--- src/rtl/mux_demux_rr_scheduler.sv ---
// Round-robin scheduler for a shared 4:1 mux -> 1:4 demux channel with bounded bursts.
// One source lane owns the channel per burst; each beat is registered toward its own destination.
module mux_demux_rr_scheduler #(
   parameter int unsigned WIDTH     = 16,
   parameter int unsigned MAX_BURST = 4
) (
   input  logic               clk,
   input  logic               rst,
   input  logic [3:0]         src_valid,
   output logic [3:0]         src_ready,
   input  logic [4*WIDTH-1:0] src_data,
   input  logic [7:0]         src_dest,
   input  logic [3:0]         src_last,
   output logic [1:0]         mux_sel,
   output logic [1:0]         demux_sel,
   output logic [3:0]         dst_valid,
   input  logic [3:0]         dst_ready,
   output logic [WIDTH-1:0]   dst_data,
   output logic               busy
);

   localparam int unsigned CntW = 5;
   localparam logic [CntW-1:0] CntLast = CntW'(MAX_BURST - 1);

   typedef enum logic [0:0] {StIdle, StBurst} state_e;

   state_e            state_q, state_d;
   logic [1:0]        owner_q, owner_d;
   logic [1:0]        rr_ptr_q, rr_ptr_d;
   logic [CntW-1:0]   beat_cnt_q, beat_cnt_d;
   logic              out_valid_q, out_valid_d;
   logic [1:0]        demux_sel_q, demux_sel_d;
   logic [WIDTH-1:0]  dst_data_q, dst_data_d;

   logic              can_load;
   logic              consume;
   logic              xfer;
   logic              own_valid;
   logic              own_last;
   logic [WIDTH-1:0]  own_data;
   logic [1:0]        own_dest;
   logic [1:0]        winner;
   logic              found;
   logic [1:0]        scan_idx;

   // Shared mux: the owner's lane fields.
   always_comb begin
      own_valid = 1'b0;
      own_last  = 1'b0;
      own_data  = '0;
      own_dest  = '0;
      for (int i = 0; i < 4; i++) begin
         if (owner_q == 2'(i)) begin
            own_valid = src_valid[i];
            own_last  = src_last[i];
            own_data  = src_data[i*WIDTH +: WIDTH];
            own_dest  = src_dest[2*i +: 2];
         end
      end
   end

   // First valid lane scanning from rr_ptr upward, wrapping.
   always_comb begin
      winner   = rr_ptr_q;
      found    = 1'b0;
      scan_idx = rr_ptr_q;
      for (int k = 0; k < 4; k++) begin
         scan_idx = rr_ptr_q + 2'(k);
         if (!found && src_valid[scan_idx]) begin
            winner = scan_idx;
            found  = 1'b1;
         end
      end
   end

   always_comb begin
      can_load = !out_valid_q || dst_ready[demux_sel_q];
      consume  = out_valid_q && dst_ready[demux_sel_q];
      xfer     = (state_q == StBurst) && own_valid && can_load;

      src_ready = '0;
      if (state_q == StBurst) begin
         src_ready[owner_q] = can_load;
      end
   end

   always_comb begin
      state_d     = state_q;
      owner_d     = owner_q;
      rr_ptr_d    = rr_ptr_q;
      beat_cnt_d  = beat_cnt_q;
      out_valid_d = out_valid_q && !consume;
      demux_sel_d = demux_sel_q;
      dst_data_d  = dst_data_q;

      case (state_q)
         StIdle: begin
            if (|src_valid) begin
               owner_d    = winner;
               beat_cnt_d = '0;
               state_d    = StBurst;
            end
         end
         StBurst: begin
            if (xfer) begin
               dst_data_d  = own_data;
               demux_sel_d = own_dest;
               out_valid_d = 1'b1;
               beat_cnt_d  = beat_cnt_q + 1'b1;
               if (own_last || beat_cnt_q == CntLast) begin
                  rr_ptr_d = owner_q + 2'd1;
                  state_d  = StIdle;
               end
            end else if (!own_valid) begin
               // Owner went idle: release without a transfer.
               rr_ptr_d = owner_q + 2'd1;
               state_d  = StIdle;
            end
         end
         default: state_d = StIdle;
      endcase
   end

   always_ff @(posedge clk or negedge rst) begin
      if (!rst) begin
         state_q     <= StIdle;
         owner_q     <= '0;
         rr_ptr_q    <= '0;
         beat_cnt_q  <= '0;
         out_valid_q <= 1'b0;
         demux_sel_q <= '0;
         dst_data_q  <= '0;
      end else begin
         state_q     <= state_d;
         owner_q     <= owner_d;
         rr_ptr_q    <= rr_ptr_d;
         beat_cnt_q  <= beat_cnt_d;
         out_valid_q <= out_valid_d;
         demux_sel_q <= demux_sel_d;
         dst_data_q  <= dst_data_d;
      end
   end

   assign mux_sel   = owner_q;
   assign demux_sel = demux_sel_q;
   assign dst_data  = dst_data_q;
   assign dst_valid = {3'b000, out_valid_q} << demux_sel_q;
   assign busy      = (state_q == StBurst) || out_valid_q;

   a_ready_onehot0 : assert property (@(posedge clk) disable iff (!rst) $onehot0(src_ready));
   a_valid_onehot0 : assert property (@(posedge clk) disable iff (!rst) $onehot0(dst_valid));

endmodule

--- config.mk ---
export PLATFORM = asap7
export DESIGN_NAME = mux_demux_rr_scheduler
export DESIGN_NICKNAME = d
export VERILOG_FILES = /design/src/rtl/mux_demux_rr_scheduler.sv
export SDC_FILE = /design/constraint.sdc
export NUM_CORES = 1
export LEC_CHECK = 0
export CAP_MARGIN = 10
export CORE_ASPECT_RATIO = 1.75
export CORE_MARGIN = 1.5
export CORE_UTILIZATION = 65
export CORNER = TC
export DETAILED_ROUTE_END_ITERATION = 12
export DONT_BUFFER_PORTS = 1
export GPL_TIMING_DRIVEN = 0
export PLACE_DENSITY = 0.86
export RECOVER_POWER = 100
export SLEW_MARGIN = 5
export SYNTH_ARGS = -nofsm -noshare
export SYNTH_HDL_FRONTEND = slang
export SYNTH_SLANG_ARGS = --single-unit
--- constraint.sdc ---
# times in ps, capacitances in fF
create_clock -name clk -period 620 [get_ports clk]
set_clock_uncertainty 20 [all_clocks]
set_input_delay 124 -clock clk [delete_from_list [all_inputs] [get_ports clk]]
set_output_delay 124 -clock clk [all_outputs]
set_load 2 [all_outputs]
; Word-level counts from Yosys, hierarchy flattened
; Cells that the tools add are included.
[classes]
n_addsub = 5
n_mul = 0
n_div = 0
order_cmp = 7
n_eq_ne = 8
n_shift = 1
mux = 48
bitwise = 2
reduce_logical = 22
[ops]
columns = cell, n
row1 = $mux W16, 4
row2 = $mux W1, 23
row3 = $mux W2, 10
row4 = $lt A2 B3 Y1 const B, 6
row5 = $bmux W1 S2, 5
row6 = $mux W5, 2
row7 = $pmux W5 S2, 1
row8 = $logic_and A1 B1 Y1, 8
row9 = $reduce_and A2 Y1, 3
row10 = $add A5 B1 Y5 const B, 1
row11 = $eq A5 B2 Y1 const B, 1
row12 = $logic_not A1 Y1, 5
row13 = $add A2 B1 Y2 const B, 2
row14 = $add A2 B2 Y2 const B, 2
row15 = $and A4 B4 Y4, 1
row16 = $eq A2 B2 Y1 const B, 2
row17 = $mux W4, 1
row18 = $ne A2 B1 Y1 const B, 2
row19 = $ne A2 B2 Y1 const B, 2
row20 = $reduce_or A4 Y1, 1
row21 = $shl A1 B2 Y4, 1
row22 = $logic_or A1 B1 Y1, 3
row23 = $reduce_and A3 Y1, 1
row24 = $demux W1 S2, 1
row25 = other kinds (5), 5
[word_totals]
regBits = 29
latch_bits = 0
mem_bits_rw = 0
romBits = 0
input_bits = 86
wordCells = 100
mem_count = 0

; Longest topological paths before layout
; Gate-level depths: netlist (run 1).
[depth]
ltp_word = 12
depth_mapped = 8
ltp_nobuf = 5

; Least setup slack after synthesis (run 1)
; No wires, ideal clock.
[synth_timing]
path_kind = input -> output
startpoint = input port dst_ready[3]
endpoint = output port src_ready[2]
arrival_time_ps = 268.0
required_ps = 476.0
setup_slack_ps = 208.0
path_stages = 6
cell_sequence = OR2x2 -> OAI21x1 -> AO221x1 -> BUFx2 -> OR3x1 -> INVx1
[synth_via]
elab_chain_cells = 5
[synth_rtl]
columns = element, line
row1 = "start, declared", 17  ; input logic [3:0] dst_ready,
row2 = $bmux W1 S2, 77  ; can_load = !out_valid_q || dst_ready[demux_sel_q];
row3 = $mux W1 (implied by the code), 77
row4 = $logic_or A1 B1 Y1, 77
row5 = $and A4 B4 Y4 (no line), -
row6 = $mux W4, 82  ; if (state_q == StBurst) begin
row7 = "end, declared", 10  ; output logic [3:0] src_ready,
; Every way passes these cells. The select of a mux whose other input is x is not followed.

; Worst setup path after layout (run 1)
[layout_timing]
startpoint = register owner_q[1] (netlist: mux_sel[1])
endpoint = output port src_ready[1]
[layout_via]
elab_chain_cells = 6
[layout_rtl]
columns = element, line
row1 = "start, declared", 28  ; logic [1:0] owner_q, owner_d;
row2 = "start signal, assigned", 135  ; owner_q <= owner_d;
row3 = $lt A2 B3 Y1 (implied by the code) or $ge A2 B1 Y1 (tied branches), 83  ; src_ready[owner_q] = can_load;
row4 = $logic_and A1 B1 Y1 (implied by the code), 83
row5 = $mux W1 (implied by the code), 83
row6 = $demux W1 S2 (*), 83
row7 = $and A4 B4 Y4 (no line) (*), -
row8 = $mux W4 (*), 82
; Every way passes the cells marked *; elsewhere a longest branch is shown, timed or not.

==> results of run 1 <==
==> cells in the mapped netlist (all sizes together) <==
| cell type | instances | area, sq um |
|---|---|---|
| INV | 72 | 3.21 |
| NAND2 | 45 | 3.94 |
| OA211 | 42 | 4.90 |
| DFFASRHQN | 29 | 11.0 |
| BUF | 24 | 2.33 |
| OAI21 | 21 | 2.45 |
| OR4 | 21 | 2.14 |
| OR3 | 9 | 0.787 |
| AND3 | 8 | 0.700 |
| AND2 | 6 | 0.525 |
| OA21 | 6 | 0.612 |
| AO21 | 5 | 0.437 |
| AO22 | 5 | 0.656 |
| NOR2 | 3 | 0.321 |
| OR2 | 3 | 0.262 |
| AO221 | 2 | 0.292 |
| NAND3 | 2 | 0.321 |
| OR5 | 2 | 0.233 |
| AND5 | 1 | 0.117 |
| AO222 | 1 | 0.175 |
| AOI211 | 1 | 0.175 |
| AOI21 | 1 | 0.117 |
| AOI221 | 1 | 0.204 |
| NOR3 | 1 | 0.160 |
| OA221 | 1 | 0.233 |
| TIEHI | 1 | 0.0437 |
| XOR2 | 1 | 0.160 |
==> through the flow <==
step,worst slack [ps],total power (uW),std cells,util (%),cell area [sq um]
final,146,467,421,73.1,39.9
after global routing,129,486,421,73.1,39.9
after CTS,170,481,421,74.1,40.4
after detailed placement,195,449,414,72.9,39.8
after global placement,197,444,414,72.9,39.8
after floorplan,208,411,342,-,37.7
==> power breakdown <==
part / switching [uW] / internal, uW / total (uW)
logic: 182 / 139 / 321
registers: 21.7 / 90.8 / 112
clock network: 18.6 / 15.1 / 33.7
total: 222 / 245 / 467
==> final timing paths <==
| kind | startpoint | endpoint | slack [ps] | cells past startpoint |
|---|---|---|---|---|
| hold / removal | rst | rr_ptr_q[1] | 25 | 0 |
| max in group asynchronous | rst | beat_cnt_q[3] | 537 | 0 |
| hold reg to reg | dst_data[5] | dst_data[5] | 35 | 1 |
| setup / recovery | mux_sel[1] | src_ready[1] | 146 | 6 |
| min in group clk | dst_data[5] | dst_data[5] | 35 | 1 |
| setup reg to reg | mux_sel[0] | dst_data[2] | 250 | 7 |
==> per-layer routing <==
metal  vias up  global-route usage (%)
M1        1100                       -
M2        1514                    17.1
M3         269                    20.8
M4          75                    5.30
M5           0                    5.25
M6           0                       0
M7           -                       0
==> flip-flops by register name, indices dropped and copies added (netlist names) <==
register     cells
beat_cnt_q       5
out_valid_q      1
mux_sel          2
dst_data        16
state_q          1
rr_ptr_q         2
demux_sel        2
==> final cells by class <==
cell class	instances	area [sq um]
buffer	24	1.90
clock buffer	7	0.612
multi-input combinational	188	19.9
inverter	72	3.15
tap	72	2.10
tie	29	1.27
fill	321	14.7
sequential	29	11.0
==> cells in the final DEF, fill, tap and decap left out, drive strengths merged <==
cell type | netlist | layout
INV | 72 | 72
OR2 | 3 | 3
OR5 | 2 | 2
AOI211 | 1 | 1
OA211 | 42 | 42
DFFASRHQN | 29 | 29
AND5 | 1 | 1
AND3 | 8 | 8
NAND2 | 45 | 45
OA21 | 6 | 6
BUF | 24 | 31
AO222 | 1 | 1
OR3 | 9 | 9
AO21 | 5 | 5
XOR2 | 1 | 1
NAND3 | 2 | 2
AO221 | 2 | 2
NOR2 | 3 | 3
AND2 | 6 | 6
AO22 | 5 | 5
AOI221 | 1 | 1
TIEHI | 1 | 29
OA221 | 1 | 1
NOR3 | 1 | 1
OAI21 | 21 | 21
AOI21 | 1 | 1
OR4 | 21 | 21
==> worst max-delay path: cells and delay by family, from the launching register on <==
family	cells	cell delay, ps
buffers and inverters	5	168
flip-flops	1	75
AND/OR/NAND/NOR	1	33
==> cells by family (layout without fill, tap and decap cells) <==
group | after synthesis | count (layout) | share of synthesized area, %
and+or+nand+nor | 101 | 101 | 26.0
buffers and inverters | 96 | 103 | 15.2
AOI/OAI and AO/OA | 86 | 86 | 28.1
DFF | 29 | 29 | 30.1
other | 1 | 29 | 0.120
xor gates and xnor gates | 1 | 1 | 0.439
==> results.md, run 1 <==
- In this run the worst hold path is classified as input pin to asynchronous set/reset pin.
- The synthesized design contains 29 register bits.
- The total wire length after detailed routing is a little over 900 microns.
- In the routed design, unresolved DRC markers number 0.
- The worst-margin pin slew is approximately 66 ps.
- In this run the top signal layer used is M5.
- In this run, the number of DRC markers left after iteration 0 of detailed routing was around 60.
- A synthesized cell averages 0.116 sq um.
- The maximum vdd drop is 5540 uV.
- The critical path's slowest cell is DFFASRHQNx1_ASAP7_75t_R.
- The overall track demand over capacity in global routing is about a tenth.
- The total of endpoints with negative setup slack in the final report is 0.
- The post-detailed-route count of antenna-violating nets is 0.
- The congestion estimate from routability-driven global placement came to ~0.55.
- For this design the ratio of total power to cell area is 11700 nW/um^2.
- After routing, the total negative slack on setup checks comes to 0 ps.
- The max-slew violation total from the final report came to 0.
- Clock latency on the worst-skew pair, taken at its later pin, is ~50 ps.
- The maximum clock frequency is about 2100 MHz.
- The flow ran to the end, and the final reports show no timing, DRC or antenna violations.
- The floorplan step defined a die boundary enclosing roughly 110 sq um.
- After floorplanning, the core was divided into 36 placement rows.
- Pin placement for this block handled 115 I/O pins.
- In the final routing, the length of wire on M2 measures roughly 250 microns.
- The detailed-routed wire length on M3 is about 450 microns.
- Setup repair after global routing left no endpoint under its margin.
- The library cell appearing most often on the critical path is BUFx2_ASAP7_75t_R.
- The maximum buffer depth of the clock tree is 2.
- The number of library cell types mapped by synthesis is 32.
- Buffers placed on the I/O ports in this run total 0.
- Clock-pin slew was measured on the worst setup and hold paths at between 20 and 30 ps.
- The final layout contains 435 nets.
- The number of hold buffers added after CTS was 0.
- Data arrives at the worst endpoint at 330 ps.
- Post-CTS timing repair inserted 0 buffers for setup.
- The worst slew margin relative to its limit is about four fifths.
- The die extent in y is approximately 13 microns.
- The via count of the first global-routing pass is slightly below 3000.
- The worst setup path is launched from a flop.
- Once the clock tree was built, the resizer swapped 0 gates to a different size.
- The maximum net fanout on the critical path is 10.
- The wire length of the first global-routing pass is around 1400 microns.
- The count of H-tree levels built during CTS is 2.
- The initial standard-cell utilization of the core is between 60% and 70%.
- On the final layout, the worst hold slack is between 20 and 30 ps.
- The first detailed-routing pass took 2 iterations.
- The number of vias per cell after detailed routing is around 7.0.
- In the final layout, the share of cells above drive strength 1 is a little over a quarter.
- The TritonCTS sink count is 29.
- For this run, the number of Yosys warnings is 1.
- 0 antenna diodes ended up in the layout.
- TritonCTS created 5 clock buffers.
- The maximum number of pins on one net before global-route repair is 30.
- The critical path start-end classification is flop to primary output.
- The post-synthesis instance total is 314.
- The critical path goes through BUFx2 -> BUFx2 -> BUFx2 -> INVx1 -> OR3x1 -> INVx1.
- The synthesized netlist occupies a cell area of between 30 and 40 sq um.
- The clock tree from TritonCTS is done.
- The critical path required time is 476 ps.
- The number of hold-slack violations in the final timing report is 0.
- After floorplanning, the core was sized to cover around 55 sq um.
- The width of the die is approximately 8.7 microns.
- The capturing element type of the critical path is a primary output.
- The time the worst path needs with I/O delays and setup is between 400 and 500 ps.
- Of the available clock period, the critical path in the final layout requires roughly three quarters.
- The share of the yosys chip area belonging to registers is a little under a third.
- The stage delay of the slowest cell on the critical path is approximately 75 ps.
- Relative to the synthesized area, the layout overhead comes to 9.27%.
- The max-cap check violation count is 0.
- The routed length on M4 is approximately 130 microns.
- The cell leakage power is 0.0249 uW.
- The half-perimeter wire length after placement is ~760 microns.
- After detailed routing, the average wire length per cell comes to between 2 and 2.5 microns.
- The root buffer cell is BUFx2_ASAP7_75t_R.
- The total number of vias is 2958.
- The leftover overflow at the end of global routing is 0.
No activity file was read; power rests on OpenSTA's default activity.
==> run 2, diff against run 1 <==
CORE_UTILIZATION = 64   (was 65)
PLACE_DENSITY = 0.84   (was 0.86)
clock period = 450 ps   (was 620 ps; I/O delays follow)
==> run 2 against run 1 <==
Routed wire length fell by 1.1%. Combinational power grew 39%. Worst setup slack got worse by 110 ps. Critical endpoint unchanged.
==> results.md, run 2 (synthesis results as in run 1) <==
- The flow ran to the end, and the final reports show no timing, DRC or antenna violations.
- The placed instances occupy a cell area of between 30 and 40 sq um.
- The initial standard-cell utilization of the core is ~66%.
- The time the worst path needs with I/O delays and setup is around 420 ps.
- The cell count after placement is ~410.
- The library cell appearing most often on the critical path is INVx1_ASAP7_75t_R.
- The max-slew violation total from the final report is 0.
- After clock tree synthesis, the clock-pin slew on the worst setup and hold paths is about 29 ps.
- The H-tree was split into 2 levels.
- The capturing element type of the critical path is a primary output.
- The area of the die is roughly 110 sq um.
- The number of primary I/O pins is between 100 and 150.
- The cell leakage power is around 0.026 uW.
- For flop-to-flop paths, the worst setup slack is 83 ps.
- In the final layout, the multi-input gates occupy around 20 sq um.
- After detailed routing, the number of remaining DRC violations is 0.
- The final standard cell count with taps included and fillers excluded is about 420.
- The core box area is 55.1 sq um.
- The path class of the tightest hold or removal check is input pin to asynchronous set/reset pin.
- The first global-routing pass estimated 1400 microns of wire.
- The total number of vias is roughly 3000.
- Total power for the finished layout comes to roughly 660 uW.
- The final non-filler cell area is about 40 sq um.
- Clock latency on the worst-skew pair, taken at its later pin, is approximately 51 ps.
- The maximum net fanout on the critical path is 10.
- The total overflow left after global routing is 0.
- IR analysis of the VDD net gives a maximum drop of between 10000 and 15000 uV.
- The congestion estimate from routability-driven global placement came to approximately 0.6.
- The standard-cell row count is 36.
- The portion of the clock cycle consumed by the worst path in the final layout is between 90% and 100%.
- The sum of negative setup slack is 0 ps.
- The number of hold-slack violations in the final timing report came to 0.
- The register with the most flip-flops in the layout has 16 of them.
- Data on the critical path arrives at its endpoint at approximately 310 ps.
- In this run the power density over the cells is 16400 nW/um^2.
- The pre-antenna-repair detailed-routing pass consisted of 4 iterations.
- The most frequent standard cell in the layout excluding fill and tap cells is INVx1_ASAP7_75t_R.
- The top cell types in the final layout, fill and taps aside, are INVx1_ASAP7_75t_R, NAND2x1_ASAP7_75t_R, OA211x2_ASAP7_75t_R.
- Dividing the detail-routed wire length by the instance count gives about 2.2 microns.
- Dividing the detail-routed via count by the number of cells gives roughly 7.1.
- The signal on the critical path passes through BUFx6f -> BUFx3 -> BUFx2 -> INVx1 -> OR3x1 -> INVx1.
- The half-perimeter wire length after placement is roughly 760 microns.
- In this run the deepest clock path goes through 2 buffers.
- Relative to the synthesized area, the layout overhead comes to 10.6%.
- The number of inserted filler cells in the final layout is around 320.
- The critical path starts at mux_sel[1].
- The detailed router finished its first iteration with 74 violations.
- For this run, the top clock speed supported by timing is ~2400 MHz.
- The share of post-route cells with drive strength above 1 is about 27%.
- The number of buffers added by the clock tree synthesis step is 5.
- The worst-margin pin slew is between 100 and 150 ps.
- Entering global routing, the biggest net connects 30 pins.
- Setup repair after global routing left no endpoint under its margin.
- The overall track demand over capacity in global routing is under 10%.
- For this run, the post-layout net count is about 440.
- The die is slightly below 9 microns wide.
- The clock tree from TritonCTS is done.
- Setup violations remaining at the end of the flow were counted as 0.
- Across all hold checks on the routed design, the worst slack comes to between 30 and 40 ps.
- Max-cap violations in this run came to 0.
- The root buffer cell chosen for the clock tree is BUFx2_ASAP7_75t_R.
- The sequential standard cell area is roughly 11 sq um.
- The critical path is of the flop to primary output type.
- The die extent in y is 13.0 microns.
- The post-CTS repair timing setup buffer count is 0.
- The startpoint of the worst register-to-register path is mux_sel[0].
- The total wire length after detailed routing is between 900 and 1000 microns.
- The via count of the first global-routing pass is between 2000 and 3000.
- The worst setup path is launched from a flop.
- The number of antenna repair diodes is 0.
- In this run the tool buffered the top-level ports with 0 buffer cells.
- The critical path required time is 340 ps.
- The quantity of gates resized following cts is 0.
- For this design, the sink count on the clock tree is 29.
- The largest individual stage delay along the critical path comes from the cell DFFASRHQNx1_ASAP7_75t_R.
- The total of hold buffers inserted after clock tree synthesis is 1.
- The count of nets left with antenna violations once routing finished came out at 0.
- On the worst path, the slowest cell contributes a delay of approximately 80 ps.
- The worst slew margin relative to its limit is roughly 58%.
run 2: cell types whose count changed in the layout (fill, tap and decap cells not counted), sizes merged:
cell  before  now
BUF       31   33
run 2: power breakdown:
part	total (uW)	switching (uW)	internal (uW)
sequential	155	30.2	125
clock	62.2	26.9	35.3
combinational	445	252	194
total	663	309	354
run 2: final timing paths:
| path | end | depth (start not counted) |
|---|---|---|
| worst max-delay path | src_ready[1] | 6 |
| worst min-delay path | dst_data[9] | 1 |
| worst max register to register | dst_data[5] | 7 |
| worst min register to register | dst_data[6] | 1 |
| max in group asynchronous | dst_data[5] | 1 |
| min in group clk | dst_data[6] | 1 |
run 2: area by class of cell:
| type | instances | area share (%) |
|---|---|---|
| Timing Repair Buffer | 1 | 0.181 |
| Buffer | 24 | 4.91 |
| Multi-Input combinational cell | 188 | 49.2 |
| Sequential cell | 29 | 27.2 |
| Clock buffer | 8 | 2.28 |
| Tap cell | 72 | 5.20 |
| Tie cell | 29 | 3.14 |
| Inverter | 72 | 7.87 |
run 2: through the flow:
stage / setup WS [ps] / util [%]
floorplan: 106 / -
global placement: 95.2 / 72.2
detailed placement: 92.7 / 72.2
CTS: 32.0 / 74.0
global route: 20.9 / 73.3
finish: 31.5 / 73.3
run 2: metal layers:
layer	share of wire, %	GRT usage [%]	wire (microns)
M5	10	5.72	94
M6	0	0	0
M7	0	0	0
M2	29	16.7	260
M4	14	4.60	125
M3	47	19.4	430
run 2: worst max-delay path, delay by kind of cell, from the launching register on:
family,cells,cell delay [ps]
and+or+nand+nor,1,34
DFF,1,79
buffers and inverters,5,141
